===== config.mk =====
export PLATFORM = ihp-sg13g2
export DESIGN_NAME = ps2_hex_key_rx
export DESIGN_NICKNAME = d
export VERILOG_FILES = /design/src/rtl/ps2_hex_key_rx.sv
export SDC_FILE = /design/constraint.sdc
export NUM_CORES = 1
export LEC_CHECK = 0
export ABC_AREA = 1
export BUFFER_PORTS_ARGS = -buffer_cell sg13g2_buf_2
export CAP_MARGIN = 20
export CORE_MARGIN = 17
export CORE_UTILIZATION = 26
export CTS_BUF_LIST = sg13g2_buf_8
export DETAILED_ROUTE_END_ITERATION = 16
export GPL_TIMING_DRIVEN = 0
export PLACE_DENSITY_LB_ADDON = 0.25
export RECOVER_POWER = 100
export SLEW_MARGIN = 20
export SYNTH_ARGS = -nofsm -noshare
export SYNTH_HDL_FRONTEND = slang
export SYNTH_SLANG_ARGS = --single-unit

===== constraint.sdc =====
create_clock -name clk -period 2.65 [get_ports clk]
set_input_delay 0.53 -clock clk [delete_from_list [all_inputs] [get_ports clk]]
set_output_delay 0.53 -clock clk [all_outputs]
set_load 0.005 [all_outputs]

===== src/rtl/ps2_hex_key_rx.sv =====
// PS/2 set-2 receiver that decodes hex-digit make codes into a first-word-fall-through nibble FIFO.
// Optional macro PS2_PARITY_CHECK_EN enables odd-parity checking of each received frame.
module ps2_hex_key_rx #(
    parameter int FIFO_DEPTH     = 8,
    parameter int TIMEOUT_CYCLES = 50000
) (
    input  logic                          clk,
    input  logic                          rst,
    input  logic                          ps2_clk,
    input  logic                          ps2_data,
    input  logic                          rd_en,
    input  logic                          clr,
    output logic [3:0]                    key_data,
    output logic                          key_valid,
    output logic [$clog2(FIFO_DEPTH):0]   key_count,
    output logic                          overflow,
    output logic                          frame_err
);
    localparam int PW = $clog2(FIFO_DEPTH);
    localparam int CW = PW + 1;
    localparam int TW = $clog2(TIMEOUT_CYCLES + 1);

    typedef enum logic [1:0] {IDLE, RECV, CHECK} state_t;

    state_t        state, state_nx;
    logic [2:0]    clk_sync;
    logic [1:0]    dat_sync;
    logic          fall, bit_in, timeout, frame_ok;
    logic [3:0]    bit_cnt;
    logic [9:0]    shreg;
    logic [TW-1:0] idle_cnt;
    logic          break_flag, ext_flag;
    logic [3:0]    nib;
    logic          hit, push;

    // Sync chain resets to the idle-high line level so release never fakes an edge
    always_ff @(posedge clk or posedge rst) begin
        if (rst) begin
            clk_sync <= '1;
            dat_sync <= '1;
        end else begin
            clk_sync <= {clk_sync[1:0], ps2_clk};
            dat_sync <= {dat_sync[0], ps2_data};
        end
    end

    assign fall    = clk_sync[2] & ~clk_sync[1];
    assign bit_in  = dat_sync[1];
    assign timeout = (idle_cnt == TW'(TIMEOUT_CYCLES));

`ifdef PS2_PARITY_CHECK_EN
    assign frame_ok = shreg[9] & (^shreg[8:0]);
`else
    assign frame_ok = shreg[9];
`endif

    always_ff @(posedge clk or posedge rst) begin
        if (rst) state <= IDLE;
        else     state <= state_nx;
    end

    always_comb begin
        state_nx = state;
        case (state)
            IDLE:    if (fall && !bit_in) state_nx = RECV;
            RECV:    if (timeout) state_nx = IDLE;
                     else if (fall && bit_cnt == 4'd10) state_nx = CHECK;
            CHECK:   state_nx = IDLE;
            default: state_nx = IDLE;
        endcase
    end

    always_comb begin
        frame_err = ((state == CHECK) && !frame_ok) || ((state == RECV) && timeout);
        push      = (state == CHECK) && frame_ok && !break_flag && !ext_flag && hit;
    end

    // Shift is LSB-first: after ten edges shreg = {stop, parity, data[7:0]}
    always_ff @(posedge clk or posedge rst) begin
        if (rst) begin
            bit_cnt    <= '0;
            shreg      <= '0;
            idle_cnt   <= '0;
            break_flag <= 1'b0;
            ext_flag   <= 1'b0;
        end else begin
            case (state)
                IDLE: begin
                    idle_cnt <= '0;
                    if (fall && !bit_in) bit_cnt <= 4'd1;
                end
                RECV: begin
                    if (fall) begin
                        shreg    <= {bit_in, shreg[9:1]};
                        bit_cnt  <= bit_cnt + 4'd1;
                        idle_cnt <= '0;
                    end else begin
                        idle_cnt <= idle_cnt + 1'b1;
                    end
                end
                CHECK: begin
                    if (frame_ok) begin
                        if (shreg[7:0] == 8'hF0)      break_flag <= 1'b1;
                        else if (shreg[7:0] == 8'hE0) ext_flag   <= 1'b1;
                        else if (break_flag || ext_flag) begin
                            break_flag <= 1'b0;
                            ext_flag   <= 1'b0;
                        end
                    end
                end
                default: ;
            endcase
        end
    end

    always_comb begin
        hit = 1'b1;
        nib = 4'h0;
        case (shreg[7:0])
            8'h45: nib = 4'h0;  8'h16: nib = 4'h1;  8'h1E: nib = 4'h2;  8'h26: nib = 4'h3;
            8'h25: nib = 4'h4;  8'h2E: nib = 4'h5;  8'h36: nib = 4'h6;  8'h3D: nib = 4'h7;
            8'h3E: nib = 4'h8;  8'h46: nib = 4'h9;  8'h1C: nib = 4'hA;  8'h32: nib = 4'hB;
            8'h21: nib = 4'hC;  8'h23: nib = 4'hD;  8'h24: nib = 4'hE;  8'h2B: nib = 4'hF;
            default: hit = 1'b0;
        endcase
    end

    logic [3:0]    mem [FIFO_DEPTH];
    logic [PW-1:0] wr_ptr, rd_ptr;
    logic [CW-1:0] count;
    logic          do_pop, full, do_push;

    assign full    = (count == CW'(FIFO_DEPTH));
    assign do_pop  = rd_en && (count != '0);
    assign do_push = push && (!full || do_pop);

    always_ff @(posedge clk) begin
        if (do_push && !clr) mem[wr_ptr] <= nib;
    end

    // clr outranks any same-cycle push or pop
    always_ff @(posedge clk or posedge rst) begin
        if (rst) begin
            wr_ptr   <= '0;
            rd_ptr   <= '0;
            count    <= '0;
            overflow <= 1'b0;
        end else if (clr) begin
            wr_ptr   <= '0;
            rd_ptr   <= '0;
            count    <= '0;
            overflow <= 1'b0;
        end else begin
            if (do_push) wr_ptr <= wr_ptr + 1'b1;
            if (do_pop)  rd_ptr <= rd_ptr + 1'b1;
            if (do_push && !do_pop)      count <= count + 1'b1;
            else if (do_pop && !do_push) count <= count - 1'b1;
            if (push && full && !do_pop) overflow <= 1'b1;
        end
    end

    assign key_valid = (count != '0);
    assign key_count = count;
    assign key_data  = key_valid ? mem[rd_ptr] : 4'h0;
endmodule


-- Word level (Yosys, flattened, before mapping)
Memory sizes are Yosys's and may differ from the RTL's.
Index checks and enable logic that the tools add are counted.
- add/sub/neg operators: 6
- $mul: 0
- div/mod/pow operators: 0
- magnitude comparators: 0
- equality and inequality tests: 27
- shift operators: 0
- muxes and demuxes: 27
- bitwise logic cells: 3
- reduce and logical (&&, ||, !) cells: 41
- operator list (cell ; number):
    $eq 8x6->1 const B ; 11
    $pmux 4 s15 ; 1
    $pmux 16 s2 ; 1
    $eq 8x5->1 const B ; 3
    $mux 4 ; 6
    $add 16x1->16 const B ; 1
    $eq 16x16->1 const B ; 1
    $eq 8x7->1 const B ; 2
    $eq 8x8->1 const B ; 2
    $mux 16 ; 1
    $reduce_or 16->1 ; 1
    $logic_and 1x1->1 ; 15
    $mux 3 ; 4
    $reduce_bool 2->1 ; 6
    $mux 1 ; 9
    $add 4x1->4 const B ; 2
    $eq 4x4->1 const B ; 2
    $logic_not 1->1 ; 8
    $pmux 4 s2 ; 1
    $reduce_and 4->1 ; 2
    $add 3x1->3 const B ; 2
    $mux 2 ; 3
    $ne 2x2->1 const B ; 3
    $pmux 2 s2 ; 1
    12 further kinds ; 16
- bits in registers: 50
- bits in latches: 0
- memory bits (writable): 32
- memory bits (read-only): 0
- input port bits: 6
- output and inout port bits: 11
- memories: 1
- memory list (name ; words ; width ; read ports ; clocked after Yosys merged registers in ; write ports ; RTL line ; source):
    mem ; 8 ; 4 ; 1 ; 0 ; 1 ; 128 ; logic [3:0] mem [FIFO_DEPTH];

-- Longest topological paths before layout
Gate-level depths: netlist of the first run.
- depth after elaboration: 11
- depth in mapped cells: 19
- mapped depth without buffers: 18

-- Worst setup path before layout of the first run
OpenSTA, ideal clock, no wires.
- path kind: register -> register
- start point: register shreg[5]
- end point: memory mem[1][2]
- library setup time: 0.128 ns
- arrival time: 1.312 ns
- data required time: 2.522 ns
- path slack: 1.210 ns
- cell stages (with the launch flop): 17
- path buffers: 0
- period minus slack after synthesis: 1.440 ns
- path through: dfrbpq_1 -> inv_1 -> nor2_2 -> nand2_2 -> nor2_2 -> nand2_2 -> nand2_2 -> nor2_2 -> nand2_2 -> nand3_1 -> nor2_2 -> inv_4 -> nor2_2 -> nand2_2 -> nor2_2 -> nand2_1 -> o21ai_1
- longest elaborated chain between the ends: 8
- elaborated cells on any way between the ends: 24
- classes of those cells: eq/ne: 16; mux: 4; reduce/logical: 4
- RTL lines (element ; RTL line ; source):
    from (decl) ; 30 ; logic [9:0] shreg;
    from (signal assigned) ; 94 ; shreg <= {bit_in, shreg[9:1]};
    $eq 8x6->1 (tied with other cells) ; 119 ; case (shreg[7:0])
    $reduce_or 16->1 (no line) ; -- ;
    $mux 1 ; 119 ;
    $logic_and 1x1->1 ; 75 ; push = (state == CHECK) && frame_ok && !break_flag && !ext_flag && hit;
    $logic_and 1x1->1 ; 135 ; assign do_push = push && (!full || do_pop);
    $logic_and 1x1->1 ; 138 ; if (do_push && !clr) mem[wr_ptr] <= nib;
    $mux 1 ; 138 ;
    $mux 1 (not written as such) ; 138 ;
    to (decl) ; 128 ;
Parallel ways exist; a longest one is shown, timed or not.

-- Worst setup path after layout of the first run
- start point: register shreg[5]
- end point: memory mem[0][1]
Same word-level chain as after synthesis.

==> results of run 1 <==
cells in the final DEF, fill, tap and decap left out, types with 18 or more instances in the layout:
cell type  synthesis  layout
dfrbpq_1          82      82
nand2b_1          18      18
a21oi_1           24      24
nand2_1           90      94
tiehi              1      32
inv_1             63      78
o21ai_1           52      52
buf_8              1      18
nor3_1            23      23
nor2_1            63      67
nand3_1           33      33
buf_1             10      38
flip-flops by register name, indices dropped and copies added, names as in the netlist, 3 cells and up:
| name | cells |
|---|---|
| wr_ptr | 3 |
| idle_cnt | 16 |
| bit_cnt | 4 |
| mem | 32 |
| clk_sync | 3 |
| key_count | 4 |
| shreg | 10 |
| rd_ptr | 3 |
power by group:
group | switching, mW | internal, mW | total [mW]
clock | 0.342 | 0.483 | 0.826
sequential | 0.0963 | 1.90 | 2.00
combinational | 0.395 | 0.215 | 0.610
total | 0.833 | 2.60 | 3.43
cell families after synthesis:
group | synth area share [%]
AOI/OAI and AO/OA | 10.32
xor gates and xnor gates | 0.5697
buffers and inverters | 6.955
DFF | 52.55
other | 0.09495
and+or+nand+nor | 29.51
per-stage QoR:
stage / power, mW / worst slack, ps / hold slack (ps)
global placement: 2.628 / 599.4 / 185.9
detailed placement: 2.648 / 702.3 / 190.2
finish: 3.433 / 533.8 / 196.5
global route: 3.628 / 243.9 / 204.9
CTS: 3.489 / 648.8 / 199.0
floorplan: 2.438 / 1038 / 183.6
routing by layer:
| layer | track usage (%) | up-vias | part of all wire (%) |
|---|---|---|---|
| Metal3 | 7.830 | 42 | 47 |
| Metal5 | 0 | - | 0 |
| Metal1 | - | 1901 | - |
| Metal2 | 10.43 | 1539 | 50 |
| Metal4 | 0.1262 | 0 | 2.2 |
final cells by class:
| class | instances | area [um^2] | share of cell area [%] |
|---|---|---|---|
| clock buffers | 17 | 401.0 | 4.702 |
| plain buffers | 16 | 136.1 | 1.596 |
| clock inverters | 14 | 76.20 | 0.8936 |
| inverters | 69 | 388.3 | 4.553 |
| flip-flops and latches | 82 | 4017 | 47.11 |
| multi-input cells | 358 | 3059 | 35.87 |
| tie cells | 32 | 232.2 | 2.723 |
| repair buffers | 29 | 217.7 | 2.553 |
worst max path at each step:
stage | cells past startpoint | to | startpoint
3_3_place_gp | 2 | shreg[2]$_DFFE_PP0P_ | rst
6_report | 17 | mem[0][1]$_DFFE_PP_ | shreg[5]$_DFFE_PP0P_
5_1_grt | 17 | mem[1][2]$_DFFE_PP_ | shreg[1]$_DFFE_PP0P_
3_5_place_dp | 17 | mem[6][1]$_DFFE_PP_ | shreg[5]$_DFFE_PP0P_
2_1_floorplan | 1 | bit_cnt[0]$_DFFE_PP0P_ | rst
4_1_cts | 6 | key_data[3] | rd_ptr[1]$_DFFE_PP0P_
==> impl_metrics.json, run 1 <==
{
  "status": "complete, but fails checks",
  "violations": "fanout limit",
  "synth_top_area_share_pct": 52.55,
  "p_leak_nw": 1266,
  "ys_types": 26,
  "drt_pass1_iterations": 4,
  "cts_setup_buffers": 0,
  "clk_pin_slew_ps": 30,
  "insertion_delay_ps": 230,
  "critPathKind": "register to register",
  "critPathSlowestCell": "dfrbpq_1",
  "grt_setup_unrepaired": "false",
  "dp.cells": 586,
  "r2r_slack_ps": 530,
  "grt_pass1_vias": 3617,
  "irDropWorstVdd_uv": 3591,
  "final_util_pct": 30.01,
  "start_util_pct": 26.90,
  "fin_crit_sh_pct": 79.86,
  "synth_area_um2": 7644,
  "track_usage_pct": 4.530,
  "place_congestion": 0.4689,
  "r2r_start": "shreg[5]$_DFFE_PP0P_",
  "yosysWarningCount": 1,
  "vias": 3482,
  "synthTopCellsByArea": "dfrbpq_1, nand2_1, o21ai_1, nor2_1, inv_1",
  "yosysSeqAreaShare_pct": 52.55,
  "end_kind": "register",
  "hpwlAfterDp_um": 10080,
  "tightest_slew_ps": 927.8,
  "p_per_area_nw_per_um2": 402.6,
  "metal2_length_um": 6715,
  "fin_skew_ps": 5.632,
  "crit_path_start_kind": "register",
  "syn_inst": 526,
  "dieArea_um2": 42220,
  "final-setup-viol-count": 0,
  "yosysMostFrequentCell": "nand2_1",
  "design_area_um2": 8528,
  "cts.path.max_buffers": 2,
  "grt_max_degree": 17,
  "relSlewSlack_pct": 63.00,
  "final_cells": 617,
  "tns_ps": 0,
  "io_pins": 17,
  "routed_wirelength_um": 13340,
  "dr_wl_metal4_um": 298,
  "coreArea_um2": 28420,
  "drt-initial-drc-count": 164,
  "htreeDepth": 4,
  "crit_chain": "inv_1 > nor2_2 > nand2_2 > nor2_2 > nand2_2 > nand2_1 > nor2_2 > buf_1 > nand2_1 > nand3_1 > nor2_1 > inv_4 > nor2_1 > nand3_1 > buf_1 > nand2_1 > o21ai_1",
  "ys.flop_type": "dfrbpq_1",
  "path_buf_inv": 4,
  "avgSynthCellArea_um2": 14.53,
  "viasPerCell": 5.643,
  "cts_made_buffers": 17,
  "nets": 611,
  "clockRootBuffer": "buf_8",
  "grt_pass1_wl_um": 21780,
  "r2r-end": "mem[0][1]$_DFFE_PP_",
  "postCtsHoldBufs": 0,
  "cp_top_family": "simple AND/OR/NAND/NOR gates",
  "drc": 0,
  "hold_viol": 0,
  "cp.required_ps": 2720,
  "drive_above_1_share_pct": 6.645,
  "wire_per_inst_um": 21.62,
  "area_delta_synth_final_pct": 11.56,
  "wl_metal3_um": 6327,
  "n_fill_cell": 1937,
  "yosys.area.top_type": "dfrbpq_1",
  "max_cap_violations": 0,
  "cp_slowest_stage_delay_ps": 220,
  "portBuffers": 15,
  "grt-ovfl-total": 0,
  "max_freq_mhz": 472.6,
  "r2r_cells": 17,
  "cts-resized-gates": 0,
  "numClockSinks": 82,
  "hold_depth": 0,
  "cts_tree": "done",
  "drv_fanout": 1,
  "hp-start": "dat_sync[0]$_DFF_PP1_",
  "ant_nets": 0,
  "fp.dieW_um": 205.5,
  "antenna_found_initial": 0,
  "dieHeight_um": 205.5,
  "arrival_ps": 2190,
  "ys_ff_latch": 82,
  "min_path_type": "register to register",
  "crit_fanout": 8,
  "diodes": 0,
  "taps": 0,
  "ys_top_cells_by_count": "nand2_1, dfrbpq_1, inv_1, nor2_1, o21ai_1",
  "std_cell_rows": 44,
  "slew_viol_final": 0,
  "whs_endpoint": "dat_sync[1]$_DFF_PP1_",
  "placed_cell_area_um2": 8107,
  "finalCriticalPeriod_ps": 2116
}
Power figures use the tool's default switching activity.
==> inputs of run 2 (changes only) <==
- ABC_AREA: 1 -> 0
- clock period: 2.65 -> 1.7 ns (I/O delays scaled with it)
==> run 2 against run 1 <==
The flow finishes with violations (fanout limit, setup timing); clock power rose by 56%; count of clock-buffer cells in the layout is the same; total power rose by 84%; sequential share of layout area fell by 6.1 points; clock skew increased by 1.5 ps; sequential cell count unchanged; first-iteration DRC count shrank 1.8%; routed wire length up 9.3%; critical path depth fell by 5; die area grew 5.6%; critical path type unchanged; largest cell class unchanged; largest power group unchanged.
==> impl_metrics.json, run 2 <==
{
  "status": "complete, but fails checks",
  "violations": "fanout limit, setup timing",
  "yosysWarningCount": 1,
  "fin_crit_sh_pct": 100.9,
  "arrival_ps": 1820,
  "final-setup-viol-count": 5,
  "yosysMostFrequentCell": "dfrbpq_1",
  "p_comb_share_pct": 30.8,
  "yosys.area.top_type": "dfrbpq_1",
  "p_per_area_nw_per_um2": 645.1,
  "synthTopCellsByArea": "dfrbpq_1, mux2_1, nor2_1, mux4_1, xor2_1",
  "antenna_found_initial": 0,
  "drt_pass1_iterations": 4,
  "cts_tree": "done",
  "wire_per_inst_um": 24.44,
  "drt-initial-drc-count": 161,
  "start_util_pct": 26.56,
  "p_int_mw": 4.739,
  "reg.largest.list": "mem: 32 flops, idle_cnt: 16 flops, shreg: 10 flops",
  "portBuffers": 15,
  "min_path_type": "register to register",
  "hp-start": "dat_sync[0]$_DFF_PP1_",
  "hold_viol": 0,
  "max_cap_violations": 0,
  "p_leak_nw": 1354,
  "ys_top_cells_by_count": "dfrbpq_1, nor2_1, mux2_1, buf_1",
  "grt-ovfl-total": 0,
  "grt_setup_unrepaired": "true",
  "max_freq_mhz": 583.2,
  "place_congestion": 0.4608,
  "viasPerCell": 5.903,
  "avgSynthCellArea_um2": 18.21,
  "final-seq-area_um2": 4023,
  "fp.dieW_um": 211.1,
  "top_register": "mem",
  "clockRootBuffer": "buf_8",
  "yosysSeqAreaShare_pct": 49.25,
  "syn_inst": 448,
  "slew_viol_final": 0,
  "dp.cells": 521,
  "insertion_delay_ps": 230,
  "track_usage_pct": 4.648,
  "grt_max_degree": 17,
  "largest_reg_flops": 32,
  "r2r_cells": 12,
  "design_area_um2": 9814,
  "htreeDepth": 4,
  "n_fill_cell": 2010,
  "finalCriticalPeriod_ps": 1715,
  "ys_types": 37,
  "crit_path_start_kind": "register",
  "hpwlAfterDp_um": 10430,
  "crit_fanout": 8,
  "irDropWorstVdd_uv": 6151,
  "ys_ff_latch": 82,
  "multiInputGateArea_um2": 3729,
  "synth_area_um2": 8158,
  "seq_power_share_pct": 48.7,
  "grt_pass1_wl_um": 23850,
  "layout_common_cells": "buf_1, dfrbpq_1, nor2_1, mux2_1, tiehi",
  "critPathKind": "register to register",
  "cts_made_buffers": 17,
  "end_kind": "register",
  "tightest_slew_ps": 482.4,
  "drive_above_1_share_pct": 15.24,
  "cts.path.max_buffers": 2,
  "dieArea_um2": 44580,
  "area_delta_synth_final_pct": 20.31,
  "ant_nets": 0,
  "taps": 0,
  "placed_cell_area_um2": 8715,
  "p_switching_mw": 1.590,
  "p_total_mw": 6.331,
  "numClockSinks": 82,
  "clk_pin_slew_ps": 30,
  "pwr-share-clk_pct": 20.4,
  "final_common_cell": "buf_1",
  "relSlewSlack_pct": 80.76,
  "nets": 591,
  "r2r_start": "shreg[5]$_DFFE_PP0P_",
  "drc": 0,
  "switching_share_pct": 25.12,
  "std_cell_rows": 46,
  "vias": 3524,
  "io_pins": 17,
  "ys.flop_type": "dfrbpq_1",
  "final_cells": 597,
  "cp.required_ps": 1810,
  "worst_slack_ps": -14.71,
  "coreArea_um2": 30710,
  "place_worst_setup_slack_ps": -555.6,
  "hold_depth": 0,
  "startpoint": "shreg[5]$_DFFE_PP0P_",
  "routed_wirelength_um": 14590,
  "dieHeight_um": 211.1,
  "synth_top_area_share_pct": 49.25,
  "grt_pass1_vias": 3699,
  "fin_skew_ps": 7.149,
  "drv_fanout": 1,
  "diodes": 0
}
-- run 2: worst max-delay path, cell delays in order (launching register included) --
cell and delay, ps:
dfrbpq_2 200, buf_2 90, buf_4 100, nor2_1 80
nand4_1 140, o21ai_1 80, or4_1 140, nand2_2 100
buf_8 110, nor4_2 110, buf_2 140, nand2_2 130
mux2_1 170
-- run 2: path summary, 6_finish.rpt --
kind                                                  to  slack [ps]
worst max register to register       mem[2][1]$_DFFE_PP_         -10
worst max-delay path                 mem[2][1]$_DFFE_PP_         -10
worst min register to register     dat_sync[1]$_DFF_PP1_         190
min in group asynchronous       key_count[3]$_DFFE_PP0P_         430
max in group asynchronous           shreg[4]$_DFFE_PP0P_         580
worst min-delay path               dat_sync[1]$_DFF_PP1_         190
-- run 2: cell type report --
type | count | area share (%)
sequential | 82 | 40.99
multi-input combinational | 308 | 37.99
timing repair buffer | 91 | 8.874
clock buffer | 17 | 4.086
buffer | 36 | 3.975
tie | 32 | 2.366
inverter | 17 | 0.9429
clock inverter | 14 | 0.7765
-- run 2: metal layers --
metal	up-vias	track usage [%]	routed length (um)
Metal5	-	0	0
Metal4	0	0.2775	439
Metal3	60	7.778	6631
Metal1	1864	-	-
Metal2	1600	10.89	7517
-- run 2: cell families (layout without fill, tap and decap cells) --
| group | after synthesis | after routing | synth area share, % |
|---|---|---|---|
| compound gates | 47 | 47 | 5.513 |
| xor+xnor | 26 | 26 | 4.626 |
| buf+inv | 57 | 175 | 5.872 |
| flops | 82 | 82 | 49.25 |
| mux | 55 | 55 | 14.19 |
| other cells | 1 | 32 | 0.08897 |
| simple gates | 180 | 180 | 20.46 |
-- run 2: stage by stage --
stage | setup TNS [ps] | utilization [%] | hold slack, ps
6_report | -37.00 | 31.95 | 194.6
5_1_grt | -3574 | 31.95 | 172.1
4_1_cts | -578.2 | 31.94 | 182.4
3_5_place_dp | -15700 | 28.37 | 186.9
3_3_place_gp | -10940 | 27.74 | 185.4
2_1_floorplan | 0 | - | 183.6
-- run 2: power by group through the flow --
stage               logic [mW]  clock network [mW]  registers, mW
global route              2.12                1.40           3.11
floorplan                 1.14                   0           3.08
global placement          1.43                   0           3.10
finish                    1.95                1.29           3.09
detailed placement        1.51                   0           3.11
CTS                       1.88                1.33           3.08
-- run 2: repair_timing --
item                                    4_1_cts  5_1_grt
gates cloned                                  0        0
pin swaps                                    15       10
endpoints found under the setup margin       44       37
gates resized for setup                      47        9
hold buffers                                  0        0
setup buffers                                54        7
